**src/rtl/v_hier_qvec_pkg.sv**
```systemverilog
// v_hier_qvec_pkg: shared widths, entry layout and detector states for the qvec capture block
package v_hier_qvec_pkg;
  localparam int QVEC_W = 4;
  localparam int QVEC_TS_W = 8;
  typedef struct packed {
    logic [QVEC_W-1:0]    data;
    logic [QVEC_TS_W-1:0] ts;
  } qvec_entry_t;
  typedef enum logic {CAP_UNARMED, CAP_ARMED} cap_state_e;
endpackage

```
**src/rtl/v_hier_qvec_fifo.sv**
```systemverilog
// v_hier_qvec_fifo: DEPTH-entry FIFO, extra pointer MSB separates full from empty
module v_hier_qvec_fifo #(
  parameter int W = 12,
  parameter int DEPTH = 4
) (
  input  logic         clk,
  input  logic         rst_n,
  input  logic         push,
  input  logic         pop,
  input  logic [W-1:0] wdata,
  output logic [W-1:0] rdata,
  output logic         full,
  output logic         empty
);
  localparam int AW = $clog2(DEPTH);
  logic [W-1:0] mem [DEPTH];
  logic [AW:0] wr_ptr, rd_ptr;
  logic wr_en, rd_en;
  assign empty = wr_ptr == rd_ptr;
  assign full = (wr_ptr[AW] != rd_ptr[AW]) && (wr_ptr[AW-1:0] == rd_ptr[AW-1:0]);
  // a pop on the same edge frees the slot being written when full
  assign wr_en = push && (!full || pop);
  assign rd_en = pop && !empty;
  assign rdata = mem[rd_ptr[AW-1:0]];
  always_ff @(posedge clk or negedge rst_n)
    if (!rst_n) begin
      wr_ptr <= '0;
      rd_ptr <= '0;
    end else begin
      if (wr_en) wr_ptr <= wr_ptr + 1'b1;
      if (rd_en) rd_ptr <= rd_ptr + 1'b1;
    end
  always_ff @(posedge clk)
    if (wr_en) mem[wr_ptr[AW-1:0]] <= wdata;
endmodule

```
**src/rtl/v_hier_qvec_capture.sv**
```systemverilog
// v_hier_qvec_capture: timestamps qvec changes into a FIFO with valid/ready output
// V_HIER_QVEC_OVF_CNT_EN adds a saturating dropped-change counter output ovf_cnt
module v_hier_qvec_capture
  import v_hier_qvec_pkg::*;
#(
  parameter int WIDTH = QVEC_W,
  parameter int DEPTH = 4,
  parameter int TS_W = QVEC_TS_W
) (
  input  logic             clk,
  input  logic             rst_n,
  input  logic             sample_en,
  input  logic [WIDTH-1:0] qvec,
  input  logic             clr_ovf,
  output logic             out_valid,
  input  logic             out_ready,
  output logic [WIDTH-1:0] out_data,
  output logic [TS_W-1:0]  out_ts,
  output logic             full,
  output logic             empty,
  output logic             overflow
`ifdef V_HIER_QVEC_OVF_CNT_EN
  ,
  output logic [7:0]       ovf_cnt
`endif
);
  cap_state_e state;
  logic [WIDTH-1:0] prev_q;
  logic [TS_W-1:0] ts;
  logic [WIDTH+TS_W-1:0] head;
  logic push, pop, drop;
  assign push = sample_en && (state == CAP_UNARMED || qvec != prev_q);
  assign pop = out_valid && out_ready;
  assign drop = push && full && !pop;
  assign out_valid = !empty;
  assign out_data = out_valid ? head[WIDTH+TS_W-1:TS_W] : '0;
  assign out_ts = out_valid ? head[TS_W-1:0] : '0;
  v_hier_qvec_fifo #(.W(WIDTH + TS_W), .DEPTH(DEPTH)) u_fifo (
    .clk   (clk),
    .rst_n (rst_n),
    .push  (push),
    .pop   (pop),
    .wdata ({qvec, ts}),
    .rdata (head),
    .full  (full),
    .empty (empty)
  );
  // prev_q follows every sample, so a dropped value is not reported again
  always_ff @(posedge clk or negedge rst_n)
    if (!rst_n) begin
      state <= CAP_UNARMED;
      prev_q <= '0;
      ts <= '0;
      overflow <= 1'b0;
    end else begin
      ts <= ts + 1'b1;
      if (sample_en) begin
        state <= CAP_ARMED;
        prev_q <= qvec;
      end
      overflow <= drop ? 1'b1 : clr_ovf ? 1'b0 : overflow;
    end
`ifdef V_HIER_QVEC_OVF_CNT_EN
  always_ff @(posedge clk or negedge rst_n)
    if (!rst_n) ovf_cnt <= '0;
    else ovf_cnt <= drop ? ovf_cnt + {7'd0, ovf_cnt != 8'hFF} : clr_ovf ? 8'd0 : ovf_cnt;
`endif
endmodule

```
**config.mk**
```make
export PLATFORM = asap7
export DESIGN_NAME = v_hier_qvec_capture
export DESIGN_NICKNAME = d
export VERILOG_FILES = /design/src/rtl/v_hier_qvec_pkg.sv /design/src/rtl/v_hier_qvec_fifo.sv /design/src/rtl/v_hier_qvec_capture.sv
export SDC_FILE = /design/constraint.sdc
export NUM_CORES = 1
export LEC_CHECK = 0
export BUFFER_PORTS_ARGS = -buffer_cell BUFx2_ASAP7_75t_R
export CORE_ASPECT_RATIO = 0.9
export CORE_MARGIN = 1
export CORE_UTILIZATION = 65
export CORNER = WC
export CTS_CLUSTER_DIAMETER = 50
export DETAILED_ROUTE_END_ITERATION = 8
export PLACE_DENSITY = 0.95
export SYNTH_ARGS = -nofsm -noshare
export SYNTH_HDL_FRONTEND = slang
export SYNTH_SLANG_ARGS = --single-unit
```
**constraint.sdc**
```tcl
# times in ps, capacitances in fF
create_clock -name clk -period 790 [get_ports clk]
set_input_delay 79 -clock clk [delete_from_list [all_inputs] [get_ports clk]]
set_output_delay 79 -clock clk [all_outputs]
set_load 2 [all_outputs]
```
Word-level counts from Yosys, hierarchy flattened
Memories as Yosys holds them, arrays and structs flattened.
Index checks and enable logic that the tools add are counted.

operators by class
  add/sub/neg operators = 3
  equality and inequality tests = 4
  mux-type cells = 6
  bitwise operators = 1
  reductions and logical operators = 13

operator list
  kind                                         number
  adder 8 x 1 -> 8 bit, second input constant  1
  two-way mux 8 bit                            1
  logical AND 1 bit                            7
  adder 3 x 1 -> 3 bit, second input constant  2
  two-way mux 1 bit                            4
  two-way mux 4 bit                            1
  != test 4 bit                                1
  == test 3 bit                                1
  logical NOT 1 bit                            3
  == test 2 bit                                1
  logical OR 1 bit                             2
  nonzero test 2 bit                           1
  != test 1 bit                                1
  inverter 1 bit                               1

word-level totals
  flip-flop bits (word level) = 20
  bits in writable memories = 48
  input bits = 9
  memories = 1

memory list
  memory      depth  bits a word  rd ports  clocked after Yosys merged registers in  wr ports  RTL line                text
  u_fifo.mem  4      12           1         0                                        1         v_hier_qvec_fifo.sv:16  logic [W-1:0] mem [DEPTH];

Depth between registers and ports, before layout
Gate-level depths: netlist of the first run.

  depth after elaboration = 7
  gate-level depth with buffers = 6
  mapped depth without buffers = 4

Modules after synthesis
From an unflattened synthesis of the first run, not the netlist that was laid out.

second synthesis, totals
  cells, all modules = 391
  area, all modules = 49.601 um2

by module, submodules not included
  module               instances  cells an instance  area each (um2)  seq. area each (um2)
  v_hier_qvec_fifo     1          317                38.885           16.271
  v_hier_qvec_capture  1          74                 10.716           5.307

Worst setup path after synthesis of the first run
OpenSTA, ideal clock, no wires.

  kind = reg2out
  start = register u_fifo.wr_ptr[0]
  end = output port out_data[2]
  data arrival time = 347.7 ps
  required time = 711.0 ps
  setup slack = 363.3 ps
  stages on the path, launching flop included = 6
  path through = DFFASRHQNx1 -> XOR2x2 -> OR3x1 -> BUFx2 -> BUFx2 -> OA21x2

between the ends
  longest elaborated chain between the ends = 2

RTL lines
  what                    RTL line                   text
  start, declared         v_hier_qvec_fifo.sv:17     logic [AW:0] wr_ptr, rd_ptr;
  start signal, assigned  v_hier_qvec_fifo.sv:30     if (wr_en) wr_ptr <= wr_ptr + 1'b1;
  == test 3 bit           v_hier_qvec_fifo.sv:19     assign empty = wr_ptr == rd_ptr;
  two-way mux 4 bit       v_hier_qvec_capture.sv:36  assign out_data = out_valid ? head[WIDTH+TS_W-1:TS_W] : '0;
  end, declared           v_hier_qvec_capture.sv:17  output logic [WIDTH-1:0] out_data,

Every way passes these cells.

Final worst setup path of the first run
  start = register u_fifo.rd_ptr[1]
  end = memory u_fifo.mem[2][9]

between the ends
  longest elaborated chain between the ends = 7
  elaborated cells between the ends (all ways) = 10

RTL lines
  what                                                    RTL line                                           text
  start, declared                                         v_hier_qvec_fifo.sv:17
  start signal, assigned                                  v_hier_qvec_fifo.sv:31                             if (rd_en) rd_ptr <= rd_ptr + 1'b1;
  == test 3 bit or == test 2 bit (tied branches)          v_hier_qvec_fifo.sv:19, v_hier_qvec_fifo.sv:20
  logical NOT 1 bit or logical AND 1 bit (tied branches)  v_hier_qvec_capture.sv:35, v_hier_qvec_fifo.sv:20
  logical AND 1 bit or logical NOT 1 bit (tied branches)  v_hier_qvec_capture.sv:33, v_hier_qvec_fifo.sv:22
  logical OR 1 bit *                                      v_hier_qvec_fifo.sv:22                             assign wr_en = push && (!full || pop);
  logical AND 1 bit *                                     v_hier_qvec_fifo.sv:22
  two-way mux 1 bit *                                     v_hier_qvec_fifo.sv:34                             if (wr_en) mem[wr_ptr[AW-1:0]] <= wdata;
  two-way mux 1 bit (implied by the code) *               v_hier_qvec_fifo.sv:34
  end, declared                                           v_hier_qvec_fifo.sv:16

Every way passes the cells marked *; elsewhere a longest branch is shown, timed or not.

==> summary.txt, run 1 <==
Yosys
  – Post-Syn Area: 49.30 um^2
  – Post-synth top flop: DFFHQNx1
  – Leading area contributor after synthesis: DFFHQNx1
  – Yosys reg bits: 68
  – Top cells by count, synth: AND4x1, DFFHQNx1, AOI21x1, INVx1, NAND2x1
  – Unique masters post-synth: 29
  – Most common cell in the netlist: AND4x1
  – Async SR Flop Fraction: 29.41%
  – Seq/Total Area, Yosys: 43.77%
  – Gate Count Post-Synth: about 350
  – Largest cells by area after synthesis: DFFHQNx1, DFFASRHQNx1, AND4x1, AOI21x1, OA211x2
  – Post-synth top area share: around 28%
  – Syn Area/Cell: 0.1412 um^2
  – Synth warn: 1

Floorplanning
  – Die width: ~11 um
  – Die height: 10.26 um
  – Placement Rows: 30
  – Initial Util: about two thirds
  – Die ar.: around 110 um^2
  – Core area: 73.92 um^2
  – I/O pin count: 25

Timing
  – Post-layout min period: 615.2 ps
  – Worst slew margin: 23.67%
  – Tcrit/Tclk final: between 70 and 80%
  – RSZ-0062 raised after global routing: false
  – Max Slew Vio Count: 0
  – FMAX: 1.626 GHz
  – Final hold vios: 0
  – TNS Setup: 0 ps
  – # setup viols final: 0
  – Final worst slack: ~170 ps
  – Slew at the pin with the worst max-slew slack: 244.2 ps
  – Clk_skew: 10.13 ps

Clocking
  – CTS tree: done
  – Resize count post-CTS: 0
  – Setup Buffers After CTS: 0
  – CTS buffer count: 9
  – Root Driver: BUFx2
  – Clock sink total: 68
  – Clock Pin Slew Worst Setup and Hold Paths: 61 ps
  – Skew-Pair Late Insertion Delay: 99 ps
  – CTS H-tree lvls: 3
  – Clock tree buffer depth: 2
  – Post-CTS Hold Fix Bufs: 2

Final layout
  – Area added between synthesis and finish: 7.453%
  – Fraction of layout instances using a drive strength above 1: 27.34%
  – Fin area: 52.97 um^2
  – Diode count: 0
  – Finished Layout Cells: roughly 440
  – Nets: 388

Drt
  – Vias: ~3300
  – Detailed-routing wirelength on M2: roughly 300 um
  – # DRC: 0
  – Routed WL: 821 um
  – Starting DRT DRC Count: 78
  – M4 wire length: 97 um
  – DR WL/cell: about 1.8 um
  – Post-route ant nets: 0
  – Drt first pass iters: 4
  – M3 wire length: 402 um
  – Avg Vias per Cell: 7.349

GRT
  – Gr ovfl total: 0
  – First-pass GRT wire length: approximately 1400 um
  – Vias in the first global route: 2918
  – Pin count of the biggest net entering global routing: 50
  – Total Routing Usage GR: 9.214%

Worst setup path
  – CP peak stage delay: around 160 ps
  – Reg2Reg Setup Slack: roughly 170 ps
  – FF-to-FF End: u_fifo.mem[2][9]
  – Kind of critical path: reg2reg
  – Setup crit start kind: flip-flop
  – CP Capture Type: flip-flop
  – R2R depth: 4
  – Worst EP required: 864 ps
  – Critical path's slowest cell: DFFASRHQNx1
  – Worst r2r src: u_fifo.rd_ptr[1]
  – Critical path, cell by cell: XOR2x2, OR4x1, NAND3x1, AO21x1
  – Crit path arrival time: 690 ps
  – Crit path max fanout: 16

Worst hold path
  – Hold/Removal Path Class: in2async

Placement
  – Pre-CTS WS: 195.2 ps
  – PortBufs: 24
  – Placed cells: 425
  – Final HPWL DP: 594.3 um
  – Gpl congestion: 0.5537
  – Placed cell areas: 51.32 um^2

Outcome
  – Outcome: finished clean

Power
  – Peak supply drop: about 2.6 mV
  – Power density cells: 7755 nW/um^2
  – Pleak: 529.5 nW

Job
  – Max-Cap Viols: 0
==> layout by cell type (no fill, tap or decap), types with 8 or more instances in the layout <==
cell type,count
OA21x2,12
XOR2x2,8
AOI21x1,37
INVx1,37
DFFASRHQNx1,20
TIEHIx1,20
AO21x1,12
BUFx2,40
NAND2x1,26
AND4x1,50
OA211x2,24
DFFHQNx1,48
==> power by group <==
part / leakage (nW) / internal, mW / switching, mW
Clock: 22.3 / 0.0168 / 0.0310
Combinational: 307 / 0.104 / 0.0976
Sequential: 200 / 0.134 / 0.0266
==> layout make-up <==
cell class,instances,area (um^2)
Tap cell,60,1.750
Clock inverter,6,0.5686
Multi-Input combinational cell,211,23.37
Sequential cell,68,21.58
Inverter,37,1.618
Fill cell,363,20.95
Timing Repair Buffer,32,2.347
Clock buffer,10,0.8602
Tie cell,20,0.8748
==> through the flow <==
stage / hold slack [ps] / total power [mW] / util [%]
after floorplan: 50.75 / 0.3344 / -
after global placement: 77.85 / 0.3615 / 69.43
after detailed placement: 78.37 / 0.3666 / 69.43
after CTS: 0.9449 / 0.4117 / 71.56
after global routing: 4.804 / 0.4260 / 71.66
final: 9.407 / 0.4108 / 71.66
==> flip-flops by register name, indices dropped and copies added, names as in the netlist <==
name           flops
state              1
prev_q             4
u_fifo.mem        48
u_fifo.rd_ptr      3
u_fifo.wr_ptr      3
overflow           1
ts                 8
==> routing by layer <==
layer  vias up  GRT usage, %  part of all wire, %
M1        1248             -                    -
M2        1748         21.78                   37
M3         244         17.88                   49
M4          23         2.895                   12
M5           0         2.673                  2.4
M6           0             0                    0
M7           -             0                    0
==> cell families after synthesis <==
group / Yosys count / share of synthesized area [%]
AOI/OAI and AO/OA: 92 / 20.64
xor gates and xnor gates: 18 / 6.004
buffers and inverters: 69 / 8.725
DFF: 68 / 43.77
other: 1 / 0.08873
and+or+nand+nor: 101 / 20.76
==> critical path: cells and delay by family, from the launching register on <==
| family | cells | cell delay, ps |
|---|---|---|
| simple gates | 2 | 295 |
| flops | 1 | 161 |
| xor+xnor | 1 | 75 |
| compound gates | 1 | 57 |
==> how the worst max path moves through the flow <==
stage	startpoint	end
after floorplan	u_fifo.wr_ptr[0]	out_data[2]
after global placement	u_fifo.rd_ptr[1]	u_fifo.mem[2][9]
after detailed placement	u_fifo.rd_ptr[1]	u_fifo.mem[2][8]
after CTS	u_fifo.rd_ptr[1]	out_data[1]
after global routing	u_fifo.rd_ptr[1]	out_ts[2]
final	u_fifo.rd_ptr[1]	u_fifo.mem[2][9]
No activity file was read; power rests on OpenSTA's default activity.
==> inputs of run 2 (changes only) <==
--- a/config.mk
+++ b/config.mk
@@ -8,11 +8,11 @@
 export BUFFER_PORTS_ARGS = -buffer_cell BUFx2_ASAP7_75t_R
 export CORE_ASPECT_RATIO = 0.9
 export CORE_MARGIN = 1
-export CORE_UTILIZATION = 65
+export CORE_UTILIZATION = 55
 export CORNER = WC
 export CTS_CLUSTER_DIAMETER = 50
 export DETAILED_ROUTE_END_ITERATION = 8
-export PLACE_DENSITY = 0.95
+export PLACE_DENSITY = 0.86
 export SYNTH_ARGS = -nofsm -noshare
 export SYNTH_HDL_FRONTEND = slang
 export SYNTH_SLANG_ARGS = --single-unit
==> constraint.sdc (replaced) <==
# times in ps, capacitances in fF
create_clock -name clk -period 520 [get_ports clk]
set_input_delay 52 -clock clk [delete_from_list [all_inputs] [get_ports clk]]
set_output_delay 52 -clock clk [all_outputs]
set_load 2 [all_outputs]
==> summary.txt, run 2 (same netlist as run 1, synthesis figures left out) <==
Worst setup path
  – CP Capture Type: output pin
  – Crit path max fanout: 49 (+33)
  – Delay-heaviest family, CP: buffers and inverters
  – Critical path, cell by cell: BUFx5, NAND2x1, OA211x2, OA21x2, BUFx2
  – Setup crit start kind: flip-flop
  – Critical path's slowest cell: DFFASRHQNx1
  – WP buf/inv: 2 (+2)
  – Kind of critical path: reg2out
  – CP peak stage delay: 100 ps (-61 ps)
  – Crit path arrival time: 448 ps (-241 ps)
  – Worst EP required: 468 ps (-396 ps)

Drt
  – Post-route ant nets: 0 (unchanged)
  – M4 wire length: 91 um (-6.2%)
  – Drt first pass iters: 4 (unchanged)
  – Avg Vias per Cell: 7.060 (-3.9%)
  – M3 wire length: 409 um (+1.7%)
  – Vias: 3318 (+1.7%)
  – Routed WL: 850 um (+3.5%)
  – DR WL/cell: 1.809 um (-2.2%)
  – Detailed-routing wirelength on M2: 329 um (+9.7%)
  – Starting DRT DRC Count: 144 (+85%)
  – # DRC: 0 (unchanged)

Job
  – Max-Cap Viols: 0 (unchanged)

Timing
  – RSZ-0062 raised after global routing: false
  – FMAX: 1.999 GHz
  – Final hold slack: 12.90 ps (+3.497 ps)
  – Worst slew margin: 45.32% (+22 points)
  – TNS Setup: 0 ps (unchanged)
  – Tcrit/Tclk final: 96.21%
  – Clk_skew: 9.032 ps (-1.094 ps)
  – # setup viols final: 0 (unchanged)
  – Max Slew Vio Count: 0 (unchanged)
  – Post-layout min period: around 500 ps
  – Final hold vios: 0 (unchanged)
  – Slew at the pin with the worst max-slew slack: 175.0 ps (-69.28 ps)

Power
  – Logic pwr share: 50.0% (+0.9 points)
  – Internal power: 0.4084 mW (+60%)
  – Total power: 0.6427 mW (+56%)
  – Sequential share of power: 37.3% (-1.9 points)
  – Sw Pwr: 0.2338 mW (+51%)
  – Pleak: 567.5 nW (+7.2%)
  – Peak supply drop: 5.755 mV (+120%)
  – Power density cells: 11660 nW/um^2 (+50%)
  – Sw frac: 36.37% (-1.4 points)
  – Clock power frac: 12.7% (+1.0 points)

Final layout
  – Register area: 21.58 um^2 (unchanged)
  – Most common cell after layout, fill and taps aside: BUFx2
  – Fraction of layout instances using a drive strength above 1: 31.77% (+4.4 points)
  – Commonest cells after routing, fill and taps aside: BUFx2, AND4x1, DFFHQNx1, AOI21x1, INVx1
  – Nets: 410 (+5.7%)
  – Max reg flops: 48 (unchanged)
  – Multi-input gate area: 23.39 um^2 (about the same)
  – Layout fillers: 419 (+15%)
  – Area added between synthesis and finish: 11.80%
  – Diode count: 0 (unchanged)

GRT
  – Gr ovfl total: 0 (unchanged)
  – Pin count of the biggest net entering global routing: 50 (unchanged)
  – Vias in the first global route: 2947 (+0.99%)
  – First-pass GRT wire length: 1396 um (+2.3%)
  – Total Routing Usage GR: 8.080% (-1.1 points)

Floorplanning
  – Initial Util: 57.42% (-9.3 points)
  – Die height: 10.98 um (+7.0%)
  – Core area: 85.85 um^2 (+16%)
  – Die ar.: 131.5 um^2 (+15%)
  – Die width: 11.98 um (+7.2%)
  – I/O pin count: 25 (unchanged)
  – Placement Rows: 32 (+6.7%)

Clocking
  – Clock sink total: 68 (unchanged)
  – Skew-Pair Late Insertion Delay: 93 ps (-6 ps)
  – CTS tree: done
  – CTS buffer count: 9 (unchanged)
  – CTS H-tree lvls: 3 (unchanged)
  – Clock Pin Slew Worst Setup and Hold Paths: 52 ps (-9 ps)
  – Root Driver: BUFx2
  – Clock tree buffer depth: 2 (unchanged)

Worst hold path
  – Hold/Removal Path Class: in2async

Placement
  – Gpl congestion: 0.5491 (-0.83%)
  – PortBufs: 24 (unchanged)
  – Final HPWL DP: 600.6 um (+1.1%)

Outcome
  – Outcome: finished clean
run 2: what timing repair did:
action                                  CTS  global route
hold buffers                              9             2
endpoints found under the setup margin   14            12
cloned                                    0             0
setup buffers                             0             2
endpoints found under the hold margin    26             2
resized for setup                         4             2
run 2: worst paths after layout:
kind                                       start                to  slack, ps  cells after the start
worst max-delay path            u_fifo.rd_ptr[0]         out_ts[2]         20                      5
worst min-delay path                       rst_n         prev_q[3]         13                      3
worst max register to register         prev_q[3]  u_fifo.mem[0][4]         35                      5
worst min register to register  u_fifo.mem[3][4]  u_fifo.mem[3][4]         78                      1
max in group asynchronous                  rst_n             ts[0]        463                      3
min in group clk                       out_ready  u_fifo.rd_ptr[0]         18                      4
run 2: power by group through the flow:
stage | registers [mW] | clock network [mW] | logic [mW]
after floorplan | 0.243 | 0 | 0.264
after global placement | 0.244 | 0 | 0.313
after detailed placement | 0.246 | 0 | 0.318
after CTS | 0.241 | 0.0821 | 0.319
after global routing | 0.243 | 0.0863 | 0.338
final | 0.240 | 0.0814 | 0.322
run 2: final cells by class:
| type | count | area share, % |
|---|---|---|
| Multi-Input combinational cell | 211 | 42.43 |
| Sequential cell | 68 | 39.15 |
| Timing Repair Buffer | 54 | 7.407 |
| Tap cell | 64 | 3.386 |
| Inverter | 37 | 2.989 |
| Clock buffer | 14 | 2.778 |
| Tie cell | 20 | 1.587 |
| Clock inverter | 2 | 0.2646 |
run 2: tightest hold or removal path, stage by stage:
cell and delay, ps:
BUFx2 19, BUFx2 23, BUFx2 70
run 2: metrics by stage:
stage          util [%]  cells  instance area [um^2]  worst slack, ps
2_1_floorplan         -    368                 50.13            115.6
3_3_place_gp      61.06    441                 52.42            50.29
3_5_place_dp      61.06    441                 52.42            39.32
4_1_cts           63.84    466                 54.81            7.733
5_1_grt           64.20    470                 55.11           0.2230
6_report          64.20    470                 55.11            19.69
run 2: per-layer routing:
metal  track usage (%)  part of all wire (%)  vias to the layer above
M1                   -                     -                     1290
M2               19.78                    39                     1818
M3               15.16                    48                      191
M4               2.196                    11                       19
M5               2.434                   2.5                        0
M6                   0                     0                        0
M7                   0                     0                        -
==> inputs of run 3 (changes only) <==
--- a/config.mk
+++ b/config.mk
@@ -12,7 +12,7 @@
 export CORNER = WC
 export CTS_CLUSTER_DIAMETER = 50
 export DETAILED_ROUTE_END_ITERATION = 8
-export PLACE_DENSITY = 0.86
+export PLACE_DENSITY = 0.78
 export SYNTH_ARGS = -nofsm -noshare
 export SYNTH_HDL_FRONTEND = slang
 export SYNTH_SLANG_ARGS = --single-unit
==> summary.txt, run 3 (same netlist as run 1, synthesis figures left out) <==
Placement
  – Pre-CTS WS: 41.92 ps (+2.595 ps)
  – Placed cell areas: 52.59 um^2 (+0.33%)
  – PortBufs: 24 (unchanged)
  – Gpl congestion: 0.5327 (-3.0%)
  – Placed cells: 442 (+0.23%)
  – Final HPWL DP: 601.9 um (+0.22%)

Floorplanning
  – I/O pin count: 25 (unchanged)
  – Initial Util: 57.42% (unchanged)
  – Die height: 10.98 um (unchanged)
  – Die width: 11.98 um (unchanged)
  – Placement Rows: 32 (unchanged)
  – Core area: 85.85 um^2 (unchanged)
  – Die ar.: 131.5 um^2 (unchanged)

Final layout
  – Layout fillers: 454 (+8.4%)
  – Fraction of layout instances using a drive strength above 1: 32.44% (+0.67 points)
  – Diode count: 0 (unchanged)
  – Finished Core Util: 64.88% (+0.68 points)
  – Finished Layout Cells: 474 (+0.85%)
  – Max reg flops: 48 (unchanged)
  – Fin area: 55.70 um^2 (+1.1%)
  – Most common cell after layout, fill and taps aside: BUFx2
  – Area added between synthesis and finish: 12.98%
  – Commonest cells after routing, fill and taps aside: BUFx2, AND4x1, DFFHQNx1, AOI21x1, INVx1
  – Nets: 414 (+0.98%)

Drt
  – M3 wire length: 430 um (+5.1%)
  – Detailed-routing wirelength on M2: 360 um (+9.4%)
  – Vias: 3277 (-1.2%)
  – Starting DRT DRC Count: 83 (-42%)
  – Routed WL: 891 um (+4.8%)
  – # DRC: 0 (unchanged)
  – DR WL/cell: 1.880 um (+3.9%)
  – M4 wire length: 78 um (-14%)
  – Top Layer Used: M5
  – Post-route ant nets: 0 (unchanged)
  – Avg Vias per Cell: 6.914 (-2.1%)
  – Drt first pass iters: 3 (-1)

Worst setup path
  – Setup crit start kind: flip-flop
  – Crit path arrival time: 565 ps (+117 ps)
  – CP Capture Type: flip-flop
  – R2R depth: 5 (unchanged)
  – Crit path max fanout: 32 (-35%)
  – Kind of critical path: reg2reg
  – Worst EP required: 590 ps (+122 ps)

Clocking
  – Clock Pin Slew Worst Setup and Hold Paths: 54 ps (+2 ps)
  – CTS H-tree lvls: 3 (unchanged)
  – Root Driver: BUFx2
  – Clock tree buffer depth: 2 (unchanged)
  – Clock sink total: 68 (unchanged)
  – CTS buffer count: 9 (unchanged)
  – Skew-Pair Late Insertion Delay: 95 ps (+2 ps)
  – CTS tree: done

Timing
  – Final worst slack: 24.31 ps (+4.617 ps)
  – FMAX: 2.017 GHz (+0.93%)
  – TNS Setup: 0 ps (unchanged)
  – Worst slew margin: 48.49% (+3.2 points)
  – Post-layout min period: 495.7 ps (-4.617 ps)
  – Final hold slack: 9.101 ps (-3.804 ps)
  – Clk_skew: 9.790 ps (+0.7580 ps)
  – Slew at the pin with the worst max-slew slack: 164.8 ps (-10.13 ps)
  – # setup viols final: 0 (unchanged)
  – Final hold vios: 0 (unchanged)
  – Max Slew Vio Count: 0 (unchanged)
  – Tcrit/Tclk final: 95.32% (-0.89 points)
  – RSZ-0062 raised after global routing: false

GRT
  – Total Routing Usage GR: 8.665% (+0.58 points)
  – Pin count of the biggest net entering global routing: 50 (unchanged)
  – First-pass GRT wire length: 1472 um (+5.4%)
  – Vias in the first global route: 2975 (+0.95%)
  – Gr ovfl total: 0 (unchanged)

Power
  – Total power: 0.6586 mW (+2.5%)
  – Pleak: 582.3 nW (+2.6%)
  – Power density cells: 11830 nW/um^2 (+1.4%)
  – Peak supply drop: 5.091 mV (-12%)

Job
  – Max-Cap Viols: 0 (unchanged)

Worst hold path
  – Hold/Removal Path Class: in2async

Outcome
  – Outcome: finished clean
==> run 3: cell type report <==
class | count | area, um^2 | area share, %
tap | 64 | 1.866 | 3.351
clock buffer | 14 | 1.604 | 2.880
clock inverter | 2 | 0.1458 | 0.2618
tie | 20 | 0.8748 | 1.571
timing repair buffer | 58 | 4.593 | 8.246
multi-input combinational | 211 | 23.39 | 41.99
sequential | 68 | 21.58 | 38.74
inverter | 37 | 1.648 | 2.958
==> run 3: routing by layer <==
metal	track usage, %	vias to the layer above
M6	0	0
M7	0	-
M3	16.62	155
M2	20.89	1799
M4	2.107	23
M5	2.778	0
M1	-	1300
==> run 3: power by group <==
group | leakage (nW) | internal [mW] | switching, mW | total [mW]
clock | 29.5 | 0.0431 | 0.0432 | 0.0863
sequential | 200 | 0.204 | 0.0356 | 0.240
combinational | 352 | 0.173 | 0.160 | 0.333
==> run 3: what timing repair did <==
action / 4_1_cts / 5_1_grt
endpoints found under the setup margin: 14 / 12
gates cloned: 0 / 0
setup buffers: 2 / 3
endpoints found under the hold margin: 26 / 1
hold buffers: 10 / 1
pin swaps: 0 / 1
gates resized for setup: 6 / 2
==> run 3: critical path, stage by stage, from the launching register on <==
cell and delay (ps):
DFFASRHQNx1 117, XNOR2x1 41, OR5x1 130, BUFx2 105, AND4x1 50, AOI21x1 19
==> run 3: path summary, 6_finish.rpt <==
| check | startpoint | slack, ps | end |
|---|---|---|---|
| worst max-delay path | prev_q[2] | 24 | u_fifo.mem[2][7] |
| worst min-delay path | rst_n | 9 | prev_q[0] |
| worst max register to register | prev_q[2] | 24 | u_fifo.mem[2][7] |
| worst min register to register | u_fifo.mem[1][6] | 78 | u_fifo.mem[1][6] |
| max in group asynchronous | rst_n | 466 | ts[2] |
| min in group clk | out_ready | 10 | u_fifo.rd_ptr[0] |
